$ cat src/rtl/enqueue_agent_v1.sv
// enqueue_agent_v1: steers P4 pipeline beats into per-queue packet buffers
// and issues one PIFO descriptor (rank, length) per destination queue after
// each packet. The queue mask is decided once per packet at SOP.
// Optional per-queue enqueue/congestion-drop counters: ENQ_AGENT_STATS_EN.
module enqueue_agent_v1 #(
  parameter int NUM_PORTS = 4,
  parameter int TUSER_W   = 128,
  parameter int DST_POS   = 24,
  parameter int DROP_POS  = 32,
  parameter int RANK_POS  = 64,
  parameter int RANK_W    = 16,
  parameter int LEN_W     = 12
) (
  input  logic                   axis_aclk,
  input  logic                   axis_reset,
  input  logic                   s_axis_tvalid,
  output logic                   s_axis_tready,
  input  logic [TUSER_W-1:0]     s_axis_tuser,
  input  logic                   s_axis_tlast,
  input  logic [NUM_PORTS:0]     s_axis_buffer_almost_full,
  input  logic [NUM_PORTS:0]     s_axis_pifo_full,
  output logic [NUM_PORTS:0]     m_axis_ctl_buffer_wr_en,
  output logic [NUM_PORTS:0]     m_axis_ctl_pifo_in_en,
  output logic [RANK_W-1:0]      m_axis_ctl_pifo_rank,
  output logic [LEN_W-1:0]       m_axis_ctl_pifo_len
`ifdef ENQ_AGENT_STATS_EN
  ,
  input  logic [$clog2(NUM_PORTS+1)-1:0] stat_sel,
  input  logic                   stat_clr,
  output logic [31:0]            stat_enq_cnt,
  output logic [31:0]            stat_drop_cnt
`endif
);

  localparam int NQ = NUM_PORTS + 1;

  typedef enum logic {S_IDLE, S_PKT} state_t;

  state_t            state_q, state_d;
  logic [NQ-1:0]     mask_q, mask_d;
  logic [RANK_W-1:0] rank_q, rank_d;
  logic [LEN_W-1:0]  len_q, len_d;
  logic [NQ-1:0]     desc_en_q, desc_en_d;
  logic [RANK_W-1:0] desc_rank_q, desc_rank_d;
  logic [LEN_W-1:0]  desc_len_q, desc_len_d;

  logic              accept;
  logic              drop_bit;
  logic [NQ-1:0]     req;
  logic [NQ-1:0]     en;
  logic              unused_tuser;

  // Beat-count increment that sticks at the largest representable length
  function automatic logic [LEN_W-1:0] sat_inc(input logic [LEN_W-1:0] v);
    return (v == {LEN_W{1'b1}}) ? v : v + 1'b1;
  endfunction

  // Only the dst, drop and rank fields of tuser are consumed
  assign unused_tuser = ^s_axis_tuser;

  // Ready is gated only by reset: the agent never backpressures a packet
  assign s_axis_tready = ~axis_reset;
  assign accept        = s_axis_tvalid & s_axis_tready;
  assign drop_bit      = s_axis_tuser[DROP_POS];

  // Decode destination queues and mask them against congestion status
  always_comb begin
    req = '0;
    for (int i = 0; i < NUM_PORTS; i++) begin
      req[i]         = s_axis_tuser[DST_POS + 2*i];
      req[NUM_PORTS] = req[NUM_PORTS] | s_axis_tuser[DST_POS + 2*i + 1];
    end
    en = drop_bit ? '0 : (req & ~s_axis_buffer_almost_full & ~s_axis_pifo_full);
  end

  // Packet FSM: latch the per-packet decision at SOP, count beats, schedule descriptor
  always_comb begin
    state_d                 = state_q;
    mask_d                  = mask_q;
    rank_d                  = rank_q;
    len_d                   = len_q;
    desc_en_d               = '0;
    desc_rank_d             = desc_rank_q;
    desc_len_d              = desc_len_q;
    m_axis_ctl_buffer_wr_en = '0;
    case (state_q)
      S_IDLE: begin
        if (accept) begin
          m_axis_ctl_buffer_wr_en = en;
          mask_d = en;
          rank_d = s_axis_tuser[RANK_POS +: RANK_W];
          len_d  = LEN_W'(1);
          if (s_axis_tlast) begin
            desc_en_d   = en;
            desc_rank_d = s_axis_tuser[RANK_POS +: RANK_W];
            desc_len_d  = LEN_W'(1);
          end else begin
            state_d = S_PKT;
          end
        end
      end
      S_PKT: begin
        if (accept) begin
          m_axis_ctl_buffer_wr_en = mask_q;
          len_d = sat_inc(len_q);
          if (s_axis_tlast) begin
            desc_en_d   = mask_q;
            desc_rank_d = rank_q;
            desc_len_d  = sat_inc(len_q);
            state_d     = S_IDLE;
          end
        end
      end
      default: state_d = S_IDLE;
    endcase
  end

  // State, packet latch and descriptor registers
  always_ff @(posedge axis_aclk or posedge axis_reset) begin
    if (axis_reset) begin
      state_q     <= S_IDLE;
      mask_q      <= '0;
      rank_q      <= '0;
      len_q       <= '0;
      desc_en_q   <= '0;
      desc_rank_q <= '0;
      desc_len_q  <= '0;
    end else begin
      state_q     <= state_d;
      mask_q      <= mask_d;
      rank_q      <= rank_d;
      len_q       <= len_d;
      desc_en_q   <= desc_en_d;
      desc_rank_q <= desc_rank_d;
      desc_len_q  <= desc_len_d;
    end
  end

  assign m_axis_ctl_pifo_in_en = desc_en_q;
  assign m_axis_ctl_pifo_rank  = desc_rank_q;
  assign m_axis_ctl_pifo_len   = desc_len_q;

`ifdef ENQ_AGENT_STATS_EN
  logic [31:0] enq_cnt_q  [NQ];
  logic [31:0] enq_cnt_d  [NQ];
  logic [31:0] drop_cnt_q [NQ];
  logic [31:0] drop_cnt_d [NQ];
  logic [31:0] stat_enq_q, stat_enq_d;
  logic [31:0] stat_drop_q, stat_drop_d;
  logic        sop;

  assign sop = accept & (state_q == S_IDLE);

  // Count descriptor pulses and congestion drops per queue; registered readback
  always_comb begin
    enq_cnt_d   = enq_cnt_q;
    drop_cnt_d  = drop_cnt_q;
    stat_enq_d  = '0;
    stat_drop_d = '0;
    if (stat_clr) begin
      for (int i = 0; i < NQ; i++) begin
        enq_cnt_d[i]  = '0;
        drop_cnt_d[i] = '0;
      end
    end else begin
      for (int i = 0; i < NQ; i++) begin
        if (desc_en_q[i])
          enq_cnt_d[i] = enq_cnt_q[i] + 32'd1;
        if (sop && req[i] && !en[i] && !drop_bit)
          drop_cnt_d[i] = drop_cnt_q[i] + 32'd1;
      end
    end
    if (int'(stat_sel) < NQ) begin
      stat_enq_d  = enq_cnt_q[stat_sel];
      stat_drop_d = drop_cnt_q[stat_sel];
    end
  end

  // Statistics registers
  always_ff @(posedge axis_aclk or posedge axis_reset) begin
    if (axis_reset) begin
      for (int i = 0; i < NQ; i++) begin
        enq_cnt_q[i]  <= '0;
        drop_cnt_q[i] <= '0;
      end
      stat_enq_q  <= '0;
      stat_drop_q <= '0;
    end else begin
      enq_cnt_q   <= enq_cnt_d;
      drop_cnt_q  <= drop_cnt_d;
      stat_enq_q  <= stat_enq_d;
      stat_drop_q <= stat_drop_d;
    end
  end

  assign stat_enq_cnt  = stat_enq_q;
  assign stat_drop_cnt = stat_drop_q;
`endif

endmodule

$ cat config.mk
export PLATFORM = asap7
export DESIGN_NAME = enqueue_agent_v1
export DESIGN_NICKNAME = d
export VERILOG_FILES = /design/src/rtl/enqueue_agent_v1.sv
export SDC_FILE = /design/constraint.sdc
export NUM_CORES = 1
export LEC_CHECK = 0
export BUFFER_PORTS_ARGS = -buffer_cell BUFx4_ASAP7_75t_R
export CAP_MARGIN = 20
export CELL_PAD_IN_SITES_DETAIL_PLACEMENT = 2
export CELL_PAD_IN_SITES_GLOBAL_PLACEMENT = 2
export CORE_MARGIN = 1.2
export CORE_UTILIZATION = 32
export CORNER = TC
export CTS_CLUSTER_DIAMETER = 20
export DETAILED_ROUTE_END_ITERATION = 10
export PLACE_DENSITY_LB_ADDON = 0.1
export SYNTH_ARGS = -nofsm -noshare
export SYNTH_HDL_FRONTEND = slang
export SYNTH_SLANG_ARGS = --single-unit
$ cat constraint.sdc
# times in ps, capacitances in fF
create_clock -name axis_aclk -period 1260 [get_ports axis_aclk]
set_clock_uncertainty 15 [all_clocks]
set_input_delay 252 -clock axis_aclk [delete_from_list [all_inputs] [get_ports axis_aclk]]
set_output_delay 252 -clock axis_aclk [all_outputs]
set_load 1 [all_outputs]
# ---- After elaboration in Yosys (flattened, before gate mapping)
# Index checks and enable logic that the tools add are counted.
dict set report totals {
  reg_bits 67
  out_inout_bits 39
}
dict set report classes {
  n_addsub 1
  n_eq_ne 5
  n_mux 27
  bitwise 10
  n_reduce_logical 3
}
# cell n
set op_table {}
lappend op_table {{12-bit 2-to-1 mux} 7}
lappend op_table {{16-bit 2-to-1 mux} 4}
lappend op_table {{12-bit case mux with 2 select lines} 2}
lappend op_table {{5-bit 2-to-1 mux} 7}
lappend op_table {{16-bit case mux with 2 select lines} 1}
lappend op_table {{5-bit case mux with 2 select lines} 2}
lappend op_table {{12-bit by 1-bit adder with 12-bit output (second input constant)} 1}
lappend op_table {{12-bit == test (second input constant)} 1}
lappend op_table {{5-bit AND} 2}
lappend op_table {{5-bit inverter} 2}
lappend op_table {{2-bit inequality test (second input constant)} 3}
lappend op_table {{2-bit AND reduction} 2}
lappend op_table {{4-bit AND reduction} 1}
lappend op_table {{1-bit 2-to-1 mux} 3}
lappend op_table {{1-bit OR} 3}
lappend op_table {{2-bit by 1-bit inequality test with 1-bit output (second input constant)} 1}
lappend op_table {{1-bit inverter} 2}
lappend op_table {{1-bit case mux with 2 select lines} 1}
lappend op_table {{1-bit AND} 1}

# ---- Longest topological paths before layout
# Gate-level depths: netlist of run 1.
dict set report depth {
  depth_word 9
  depth_mapped 7
  depth_no_buf 4
}

# ---- Least setup slack after synthesis of run 1
# No wires, ideal clock.
dict set report synth_timing {
  kind {input -> output}
  startpoint {input port axis_reset}
  endpoint {output port m_axis_ctl_buffer_wr_en[4]}
  arrival_ps 616.3
  setup_slack_ps 376.7
  path_stages 5
  path_buffers 2
  path_cell_list {BUFx2 INVx1 AND3x1 AO32x1 BUFx2}
}
dict set report synth_between {
  elab_chain_cells 4
  word_cells_on_any_way 5
  cone_classes {3 x mux; 2 x bitwise}
}
# item line
set synth_lines {}
lappend synth_lines {{from (decl)} 15} ;# input logic axis_reset,
lappend synth_lines {{1-bit inverter (*)} 62} ;# assign s_axis_tready = ~axis_reset;
lappend synth_lines {{net s_axis_tready} 17} ;# output logic s_axis_tready,
lappend synth_lines {{1-bit AND (*)} 63} ;# assign accept = s_axis_tvalid & s_axis_tready;
lappend synth_lines {{5-bit 2-to-1 mux, on equally long branches} {103, 88}}
lappend synth_lines {{5-bit case mux with 2 select lines (*)} 86} ;# case (state_q)
lappend synth_lines {{to (decl)} 22} ;# output logic [NUM_PORTS:0] m_axis_ctl_buffer_wr_en,
# The timed path passes the listed nets; every way through them passes the cells marked *.

# ---- Worst setup path after layout of run 1
dict set report layout_timing {
  startpoint {input port axis_reset}
  endpoint {output port m_axis_ctl_buffer_wr_en[4]}
}
dict set report layout_between {
  elab_chain_cells 4
  word_cells_on_any_way 5
  cone_classes {3 x mux; 2 x bitwise}
}
# item line
set layout_lines {}
lappend layout_lines {{1-bit inverter (*)} 62}
lappend layout_lines {{1-bit AND (*)} 63}
lappend layout_lines {{5-bit 2-to-1 mux, on equally long branches} {103, 88}}
lappend layout_lines {{5-bit case mux with 2 select lines (*)} 86}
# Every way passes the cells marked *; elsewhere a longest branch is shown, timed or not.

==> results.md, run 1 <==
* Outcome: finished clean
* Mean area per synthesized cell at 0.149 µm²
* Drt pass-1 iters at 4
* Worst Hold Class: register to register
* Clock slew at reported path FFs at 22 ps
* Global-route wire length before repair at 1840 µm
* Number of global-route vias before repair at 3,657
* Most Frequent Cell on Critical Path: BUFx4
* # diodes at 0
* Top post-synthesis cells by area: DFFASRHQNx1, NAND2x1, OA21x2
* Routed wire length at 1150 µm
* Cts repair resizes at 0
* Crit path DAT at 553 ps
* Pwr/cell area at between 2000 and 3000 nW/µm²
* Cells after synthesis at about 330
* Most used DFF post-synth: DFFASRHQNx1
* Routed length per instance at 2.07 µm
* Gpl congestion at 0.538
* WHS Path Cells at 1
* Number of remaining DRC errors at 0
* Setup TNS at 0 ps
* CTS Hold Bufs at 0
* Wire length on M2 at between 400 and 500 µm
* CP required at slightly below 1000 ps
* Crit path cell chain: BUFx4 -> INVx2 -> BUFx3 -> AND3x1 -> AO32x1 -> BUFx4
* Routed wl M3 at 549 µm
* Worst skew pair latency at 62 ps
* Post-synth cell types at 28
* Post-DP Area at 60.9 µm²
* Core box area at 150 µm²
* Yosys top cell by area: DFFASRHQNx1
* P&R area growth vs syn at 28.1%
* Top delay family on crit path: buffers and inverters
* RSZ-0062 raised after global routing: no
* Mapped Area at 49.0 µm²
* CTS root buf: BUFx4
* Critical path's largest stage delay at 85 ps
* CTS Buf Count at 9
* Share of cells above drive strength 1 at 0.321
* Top-area cell type share of the netlist area at 0.518
* CTS tree: built
* Slew Limit Headroom at 0.371
* Die Ht at 14.8 µm
* Total number of vias at 3,561
* Largest net degree at the start of global routing at 45
* Clock Path Buffers at 2
* Nature of the critical path endpoint: primary output
* Sink Count at 67
* IO Pins at 181
* Vias per inst at 6.39
* Max-Cap Viols at 0
* Nets at 605
* Site Rows at 45
* CP Depth at 6
* Worst IR Drop VDD at 0.569 mV
* Final setup viols at 0
* Fin area at 62.8 µm²
* Slew Limit Fails at 0
* Worst slew pin tran at 201 ps
* Most frequent cell after synthesis: DFFASRHQNx1
* Crit path launch type: primary input
* Warnings from Yosys at 1
* Worst Path Buf+Inv at 4
* GR Overflow Total at 0
* Post-layout min period at 820 ps
* Initial Util at 0.328
* DR iter-0 viols at 56
* Full die area at 218 µm²
* Sequential fraction of the synthesis area at 0.518
* Final Hold Viols at 0
* Worst reg-to-reg path cell count at 5
* Static leakage at roughly 45 nW
* Fmax at around 1200 MHz
* M4 routed WL at 72 µm
* Critical path class: primary input to primary output
* Die W at 14.8 µm
* Post-route ant nets at 0
* Critical path peak fanout at 44
* H-tree depth at 3
* Final period utilization at 0.651
* Global Route Usage Sum at 0.0675
* Slowest CP cell: BUFx3
* Async set or reset register ratio after synthesis at 1.00
* Top cells by count, synth: DFFASRHQNx1, INVx1, NAND2x1
* Port Buf Inserts at 77
* Post-DP HPWL at just over 800 µm
* Post-CTS setup repair buffer count at 0
* #FFs+latches synth at 67
## layout by cell type (no fill, tap or decap), types with 3 or more instances in the layout
master / instances
AND2x2: 5
AND3x1: 3
AO21x1: 22
AO221x1: 3
AO32x1: 9
AOI21x1: 10
AOI22x1: 3
BUFx10: 3
BUFx3: 3
BUFx4: 86
DFFASRHQNx1: 67
INVx1: 45
NAND2x1: 38
NOR2x1: 6
OA211x2: 19
OA21x2: 22
OAI21x1: 10
OAI22x1: 3
OR2x2: 5
OR3x1: 14
OR4x1: 6
OR5x1: 7
TIEHIx1: 67
## worst register-to-register path, stage delays in order, from the launching register on
cell	delay, ps
DFFASRHQNx1	96
INVx1	27
BUFx3	60
AND3x1	58
AO32x1	37
AND2x2	22
## layout make-up
| type | instances | area (µm²) |
|---|---|---|
| sequential | 67 | 25.4 |
| tap | 90 | 2.62 |
| fill | 949 | 86.8 |
| timing repair buffer | 80 | 8.12 |
| multi-input combinational | 192 | 19.8 |
| clock buffer | 13 | 1.71 |
| inverter | 46 | 2.03 |
| tie | 67 | 2.93 |
| clock inverter | 2 | 0.175 |
## metal layers
| layer | track usage | share of wire | vias up |
|---|---|---|---|
| M1 | - | - | 1327 |
| M6 | 0 | 0 | 0 |
| M4 | 0.0186 | 0.062 | 70 |
| M2 | 0.148 | 0.40 | 2014 |
| M3 | 0.132 | 0.48 | 150 |
| M7 | 0 | 0 | - |
| M5 | 0.0313 | 0.064 | 0 |
## worst paths after layout
kind | slack, ps | startpoint | endpoint
worst max-delay path | 440 | axis_reset | m_axis_ctl_buffer_wr_en[4]
worst min-delay path | 41 | mask_q[3] | mask_q[3]
worst max register to register | 927 | state_q | m_axis_ctl_pifo_in_en[4]
worst min register to register | 41 | mask_q[3] | mask_q[3]
max in group asynchronous | 885 | axis_reset | m_axis_ctl_pifo_rank[14]
min in group asynchronous | 216 | axis_reset | mask_q[2]
## through the flow
step	instances	hold slack [ps]	power, mW	utilization	worst slack [ps]
6_report	557	40.7	0.169	0.420	440
5_1_grt	557	42.7	0.176	0.420	416
3_5_place_dp	542	42.0	0.122	0.407	433
4_1_cts	557	41.4	0.171	0.420	432
3_3_place_gp	542	41.0	0.121	0.407	436
2_1_floorplan	394	39.1	0.105	-	377
## report_power, final
part | internal (mW) | total (mW) | leakage, nW | switching, mW
registers | 0.0640 | 0.0724 | 11.2 | 0.00833
logic | 0.0264 | 0.0474 | 31.0 | 0.0210
clock network | 0.0262 | 0.0491 | 2.44 | 0.0229
## sequential cells by signal, indices dropped and copies added (netlist names)
name,cells
m_axis_ctl_pifo_in_en,5
m_axis_ctl_pifo_len,12
state_q,1
m_axis_ctl_pifo_rank,16
mask_q,5
rank_q,16
len_q,12
## cells by family after synthesis
group,Yosys count,share of synthesized area
AOI/OAI and AO/OA,103,0.233
and+or+nand+nor,86,0.161
buffers and inverters,68,0.0770
DFF,67,0.518
xor gates and xnor gates,3,0.00981
other,1,0.000892
No activity file was read; power rests on OpenSTA's default activity.
==> run 2, diff against run 1 <==
--- a/config.mk
+++ b/config.mk
@@ -5,12 +5,13 @@
 export SDC_FILE = /design/constraint.sdc
 export NUM_CORES = 1
 export LEC_CHECK = 0
+export ABC_AREA = 1
 export BUFFER_PORTS_ARGS = -buffer_cell BUFx4_ASAP7_75t_R
 export CAP_MARGIN = 20
 export CELL_PAD_IN_SITES_DETAIL_PLACEMENT = 2
 export CELL_PAD_IN_SITES_GLOBAL_PLACEMENT = 2
 export CORE_MARGIN = 1.2
-export CORE_UTILIZATION = 32
+export CORE_UTILIZATION = 30
 export CORNER = TC
 export CTS_CLUSTER_DIAMETER = 20
 export DETAILED_ROUTE_END_ITERATION = 10
==> constraint.sdc (replaced) <==
# times in ps, capacitances in fF
create_clock -name axis_aclk -period 790 [get_ports axis_aclk]
set_clock_uncertainty 15 [all_clocks]
set_input_delay 158 -clock axis_aclk [delete_from_list [all_inputs] [get_ports axis_aclk]]
set_output_delay 158 -clock axis_aclk [all_outputs]
set_load 1 [all_outputs]
==> results.md, run 2 <==
* Clock Path Buffers at 2 (unchanged)
* Post-DP HPWL at 788 µm (-3.3%)
* Global Route Usage Sum at 0.0623 (-0.00527)
* Slew Limit Headroom at 0.398 (+0.0268)
* Die W at 15.3 µm (+3.5%)
* Port Buf Inserts at 77 (unchanged)
* CTS Hold Bufs at 0 (unchanged)
* Clock slew at reported path FFs at 20 ps (-2 ps)
* Setup TNS at 0 ps (unchanged)
* CTS tree: built
* Global-route wire length before repair at 1800 µm (-2.1%)
* P&R area growth vs syn at 27.9% (about the same)
* GR Overflow Total at 0 (unchanged)
* Commonest cells after routing, fill and taps aside: BUFx4, DFFASRHQNx1, TIEHIx1
* Site Rows at 47 (+4.4%)
* Worst skew pair latency at 63 ps (about the same)
* Fin cells at 571 (+2.5%)
* Wire length on M2 at 441 µm (-3.7%)
* Sequential fraction of the synthesis area at 0.509 (-0.00878)
* Crit path DAT at 415 ps (-138 ps)
* CTS Buf Count at 9 (unchanged)
* Post-DP Area at 61.8 µm² (+1.5%)
* Initial Util at 0.306 (-0.0220)
* RSZ-0062 raised after global routing: no
* Placed Cells at 556 (+2.6%)
* Die Ht at 15.3 µm (+3.5%)
* H-tree depth at 3 (unchanged)
* Crit path cell chain: BUFx4 -> INVx3 -> NOR2x2 -> NAND2x2 -> INVx4 -> NAND3x2 -> OAI21x1 -> BUFx4
* Final setup viols at 0 (unchanged)
* Gpl congestion at 0.524 (-2.7%)
* CP required at 617 ps (-376 ps)
* Drt pass-1 iters at 4 (unchanged)
* Slew Limit Fails at 0 (unchanged)
* Post-layout min period at 588 ps
* Cells after synthesis at 332 (+1.2%)
* Async set or reset register ratio after synthesis at 1.00 (unchanged)
* Post-synth cell types at 33 (+18%)
* Final Hold Viols at 0 (unchanged)
* Worst Hold Class: register to register
* Full die area at 234 µm² (+7.1%)
* Post-route ant nets at 0 (unchanged)
* CTS root buf: BUFx4
* Most used DFF post-synth: DFFASRHQNx1
* Routed wire length at 1140 µm (-1.6%)
* Slowest CP cell: INVx4
* Worst Path Buf+Inv at 4 (unchanged)
* Hold_ws at 43.5 ps (+2.77 ps)
* Number of remaining DRC errors at 0 (unchanged)
* Pwr/cell area at 4220 nW/µm² (+57%)
* Outcome: finished clean
* #FFs+latches synth at 67 (unchanged)
* M4 routed WL at 61 µm (-15%)
* Critical path class: primary input to primary output
* Largest net degree at the start of global routing at 40 (-11%)
* Top cells by count, synth: DFFASRHQNx1, INVx1, AO21x1
* Most frequent cell after synthesis: DFFASRHQNx1
* Top delay family on crit path: buffers and inverters
* # diodes at 0 (unchanged)
* Yosys top cell by area: DFFASRHQNx1
* Fin area at 63.8 µm² (+1.6%)
* Critical path peak fanout at 39 (-11%)
* Warnings from Yosys at 1 (unchanged)
* Top post-synthesis cells by area: DFFASRHQNx1, AO21x1, OAI21x1
* Mean area per synthesized cell at 0.150 µm² (+0.50%)
* IO Pins at 181 (unchanged)
* Final period utilization at 0.745
* Vias per inst at 5.95 (-7.0%)
* Top-area cell type share of the netlist area at 0.509 (-0.00878)
* Critical path's largest stage delay at 42 ps (-43 ps)
* Routed wl M3 at 572 µm (+4.2%)
* Share of cells above drive strength 1 at 0.289 (-0.0319)
* Routed length per instance at 1.99 µm (-4.0%)
* Mapped Area at 49.9 µm² (+1.7%)
* Worst slew pin tran at 193 ps (-8.56 ps)
* Nets at 615 (+1.7%)
* Static leakage at 46.3 nW (+3.9%)
* DR iter-0 viols at 84 (+50%)
* Core box area at 163 µm² (+9.0%)
* Worst IR Drop VDD at 0.777 mV (+37%)
* Number of global-route vias before repair at 3,598 (-1.6%)
* Cts repair resizes at 0 (unchanged)
* Fillers at 971 (+2.3%)
* Most Frequent Cell on Critical Path: BUFx4
* Max-Cap Viols at 0 (unchanged)
* Nature of the critical path endpoint: primary output
* Sink Count at 67 (unchanged)
* Crit path launch type: primary input
* Fmax at 1700 MHz
* Total number of vias at 3,396 (-4.6%)
* Most common cell after layout, fill and taps aside: BUFx4
* Post-CTS setup repair buffer count at 0 (unchanged)
run 2: cell count changes after synthesis, moves of 13 or more:
cell     previous run  this run
AO21x1             22        47
BUFx2              19         6
NAND2x1            38        21
NOR2x1              6        30
OA21x2             22         4
OAI21x1            10        28
run 2: cells by family after synthesis:
logic type,Yosys count,synth area share
AOI/OAI and AO/OA,110,0.232
and+or+nand+nor,82,0.165
buffers and inverters,70,0.0865
DFF,67,0.509
xor gates and xnor gates,2,0.00672
other,1,0.000877
run 2: final timing paths:
kind                                         start                    endpoint  slack, ps  cells after the start
hold reg to reg            m_axis_ctl_pifo_len[11]     m_axis_ctl_pifo_len[11]         43                      1
setup / recovery                     s_axis_tvalid  m_axis_ctl_buffer_wr_en[4]        202                      8
max in group asynchronous               axis_reset      m_axis_ctl_pifo_len[6]        549                      3
min in group asynchronous               axis_reset      m_axis_ctl_pifo_len[7]        101                      2
setup reg to reg                           state_q    m_axis_ctl_pifo_in_en[4]        484                      5
hold / removal             m_axis_ctl_pifo_len[11]     m_axis_ctl_pifo_len[11]         43                      1
run 2: per-stage QoR:
step / utilization / setup WS, ps / total power, mW
after floorplan: - / 303 / 0.165
after global placement: 0.379 / 195 / 0.190
after detailed placement: 0.379 / 193 / 0.191
after CTS: 0.391 / 194 / 0.273
after global routing: 0.391 / 181 / 0.281
final: 0.391 / 202 / 0.269
run 2: where the power goes:
part	total [mW]	switching [mW]	internal [mW]
clock	0.0814	0.0348	0.0467
sequential	0.111	0.0120	0.0988
combinational	0.0772	0.0363	0.0409
total	0.269	0.0831	0.186
run 2: per-layer routing:
| metal | global-route usage | vias up | share of wire |
|---|---|---|---|
| M3 | 0.131 | 135 | 0.50 |
| M4 | 0.0174 | 64 | 0.054 |
| M7 | 0 | - | 0 |
| M5 | 0.0302 | 0 | 0.054 |
| M1 | - | 1288 | - |
| M6 | 0 | 0 | 0 |
| M2 | 0.126 | 1909 | 0.39 |
run 2: area by class of cell:
| class | instances | area [µm²] | area share |
|---|---|---|---|
| sequential | 67 | 25.4 | 0.398 |
| clock buffer | 15 | 2.00 | 0.0313 |
| multi-input combinational | 194 | 20.1 | 0.315 |
| tie | 67 | 2.93 | 0.0459 |
| tap | 94 | 2.74 | 0.0430 |
| timing repair buffer | 78 | 7.95 | 0.125 |
| inverter | 56 | 2.68 | 0.0420 |
==> run 3, diff against run 2 <==
==> constraint.sdc (replaced) <==
# times in ps, capacitances in fF
create_clock -name axis_aclk -period 580 [get_ports axis_aclk]
set_clock_uncertainty 15 [all_clocks]
set_input_delay 116 -clock axis_aclk [delete_from_list [all_inputs] [get_ports axis_aclk]]
set_output_delay 116 -clock axis_aclk [all_outputs]
set_load 1 [all_outputs]
==> results.md, run 3 (synthesis gave the netlist of run 2 again) <==
* Vias per inst at 6.08 (+2.3%)
* Die Ht at 15.3 µm (unchanged)
* Outcome: finished clean
* Worst slew pin tran at 147 ps (-45.1 ps)
* Crit path launch type: register
* Worst IR Drop VDD at 1.16 mV (+50%)
* Nature of the critical path endpoint: primary output
* Final period utilization at 0.814
* Max-Cap Viols at 0 (unchanged)
* P&R area growth vs syn at 27.6%
* Full die area at 234 µm² (unchanged)
* Setup TNS at 0 ps (unchanged)
* Slew Limit Fails at 0 (unchanged)
* Pwr/cell area at 5570 nW/µm² (+32%)
* Critical path peak fanout at 36 (-7.7%)
* Sink Count at 67 (unchanged)
* WHS Path Cells at 1 (unchanged)
* CP required at 449 ps (-168 ps)
* Routed length per instance at 1.96 µm (-1.4%)
* CTS Hold Bufs at 0 (unchanged)
* Post-Route Utilization at 0.390 (-0.00107)
* Commonest cells after routing, fill and taps aside: BUFx4, DFFASRHQNx1, TIEHIx1
* Number of global-route vias before repair at 3,498 (-2.8%)
* Slew Limit Headroom at 0.539 (+0.141)
* RSZ-0062 raised after global routing: no
* Final setup viols at 0 (unchanged)
* Initial Util at 0.306 (unchanged)
* Setup WS post-layout at 108 ps (-93.8 ps)
* DR iter-0 viols at 22 (-74%)
* Worst skew pair latency at 63 ps (about the same)
* Die W at 15.3 µm (unchanged)
* Share of cells above drive strength 1 at 0.291 (+0.00149)
* Clock slew at reported path FFs at 21 ps (about the same)
* Critical path class: register to primary output
* Largest net degree at the start of global routing at 48 (+20%)
* CTS tree: built
* Crit path DAT at 341 ps (-74 ps)
* Total number of vias at 3,480 (+2.5%)
* Post-route ant nets at 0 (unchanged)
* Clock Path Buffers at 2 (unchanged)
* M4 routed WL at 52 µm (-15%)
* CTS root buf: BUFx4
* GR Overflow Total at 0 (unchanged)
* Fmax at around 2100 MHz
* Post-CTS setup repair buffer count at 0 (unchanged)
* Worst reg-to-reg path cell count at 5 (unchanged)
* Nets at 617 (+0.33%)
* Routed wire length at 1120 µm (-1.2%)
* Gpl congestion at 0.518 (-1.2%)
* IO Pins at 181 (unchanged)
* CTS Buf Count at 9 (unchanged)
* Global-route wire length before repair at 1770 µm (-1.8%)
* Port Buf Inserts at 77 (unchanged)
* Wire length on M2 at 442 µm (+0.23%)
* Number of remaining DRC errors at 0 (unchanged)
* Cts repair resizes at 0 (unchanged)
* Post-layout min period at 472 ps
* Post-DP HPWL at 793 µm (+0.63%)
* Worst Hold Class: register to register
* Global Route Usage Sum at 0.0610 (-0.00123)
* Core box area at 163 µm² (unchanged)
* Site Rows at 47 (unchanged)
* Final Hold Viols at 0 (unchanged)
* Routed wl M3 at 549 µm (-4.0%)
* Static leakage at 46.1 nW (-0.40%)
* Setup WS pre-CTS at 122 ps (-71.1 ps)
* Most common cell after layout, fill and taps aside: BUFx4
* Drt pass-1 iters at 2 (-2)
* # diodes at 0 (unchanged)
* H-tree depth at 3 (unchanged)
[run 3: cell types whose count changed in the layout (fill, tap and decap cells not counted)]
cell,delta
BUFx10,+1
BUFx2,+1
BUFx8,-4
INVx3,+1
BUFx3,+2
[run 3: where the power goes]
group / total [mW] / leakage, nW / switching [mW] / internal [mW]
Combinational: 0.105 / 33.3 / 0.0491 / 0.0559
Clock: 0.0985 / 2.07 / 0.0482 / 0.0503
Sequential: 0.151 / 10.7 / 0.0166 / 0.135
[run 3: worst max-delay path, stage by stage, from the launching register on]
cell and delay, ps:
DFFASRHQNx1 87, INVx4 52, AND3x4 43, INVx2 33, OAI21x1 28, BUFx4 31
[run 3: through the flow]
step	cell area (µm²)	std cells	power (mW)	hold slack (ps)
floorplan	52.8	398	0.225	41.0
global placement	62.0	558	0.259	43.8
finish	63.6	572	0.355	43.5
CTS	63.6	572	0.359	43.2
global route	63.6	572	0.370	45.1
detailed placement	62.0	558	0.261	43.2
[run 3: final cells by class]
class                           instances  area, µm²
Fill cell                             996       99.5
Sequential cell                        67       25.4
Multi-Input combinational cell        194       20.1
Timing Repair Buffer                   80       8.12
Tie cell                               67       2.93
Tap cell                               94       2.74
Inverter                               56       2.68
Clock buffer                           13       1.57
Clock inverter                          1     0.0729
[run 3: per-layer routing]
layer	vias to the layer above	track usage	share of wire
M1	1290	-	-
M2	2001	0.125	0.39
M3	124	0.123	0.49
M4	65	0.0164	0.046
M5	0	0.0357	0.069
M6	0	0	0
M7	-	0	0
[run 3: path summary, 6_finish.rpt]
check                                        from                         end  slack (ps)
setup / recovery                          state_q  m_axis_ctl_buffer_wr_en[2]         108
hold / removal             m_axis_ctl_pifo_len[2]      m_axis_ctl_pifo_len[2]          43
setup reg to reg                          state_q    m_axis_ctl_pifo_in_en[2]         277
hold reg to reg            m_axis_ctl_pifo_len[2]      m_axis_ctl_pifo_len[2]          43
max in group asynchronous              axis_reset      m_axis_ctl_pifo_len[6]         373
min in group asynchronous              axis_reset                    len_q[6]          53
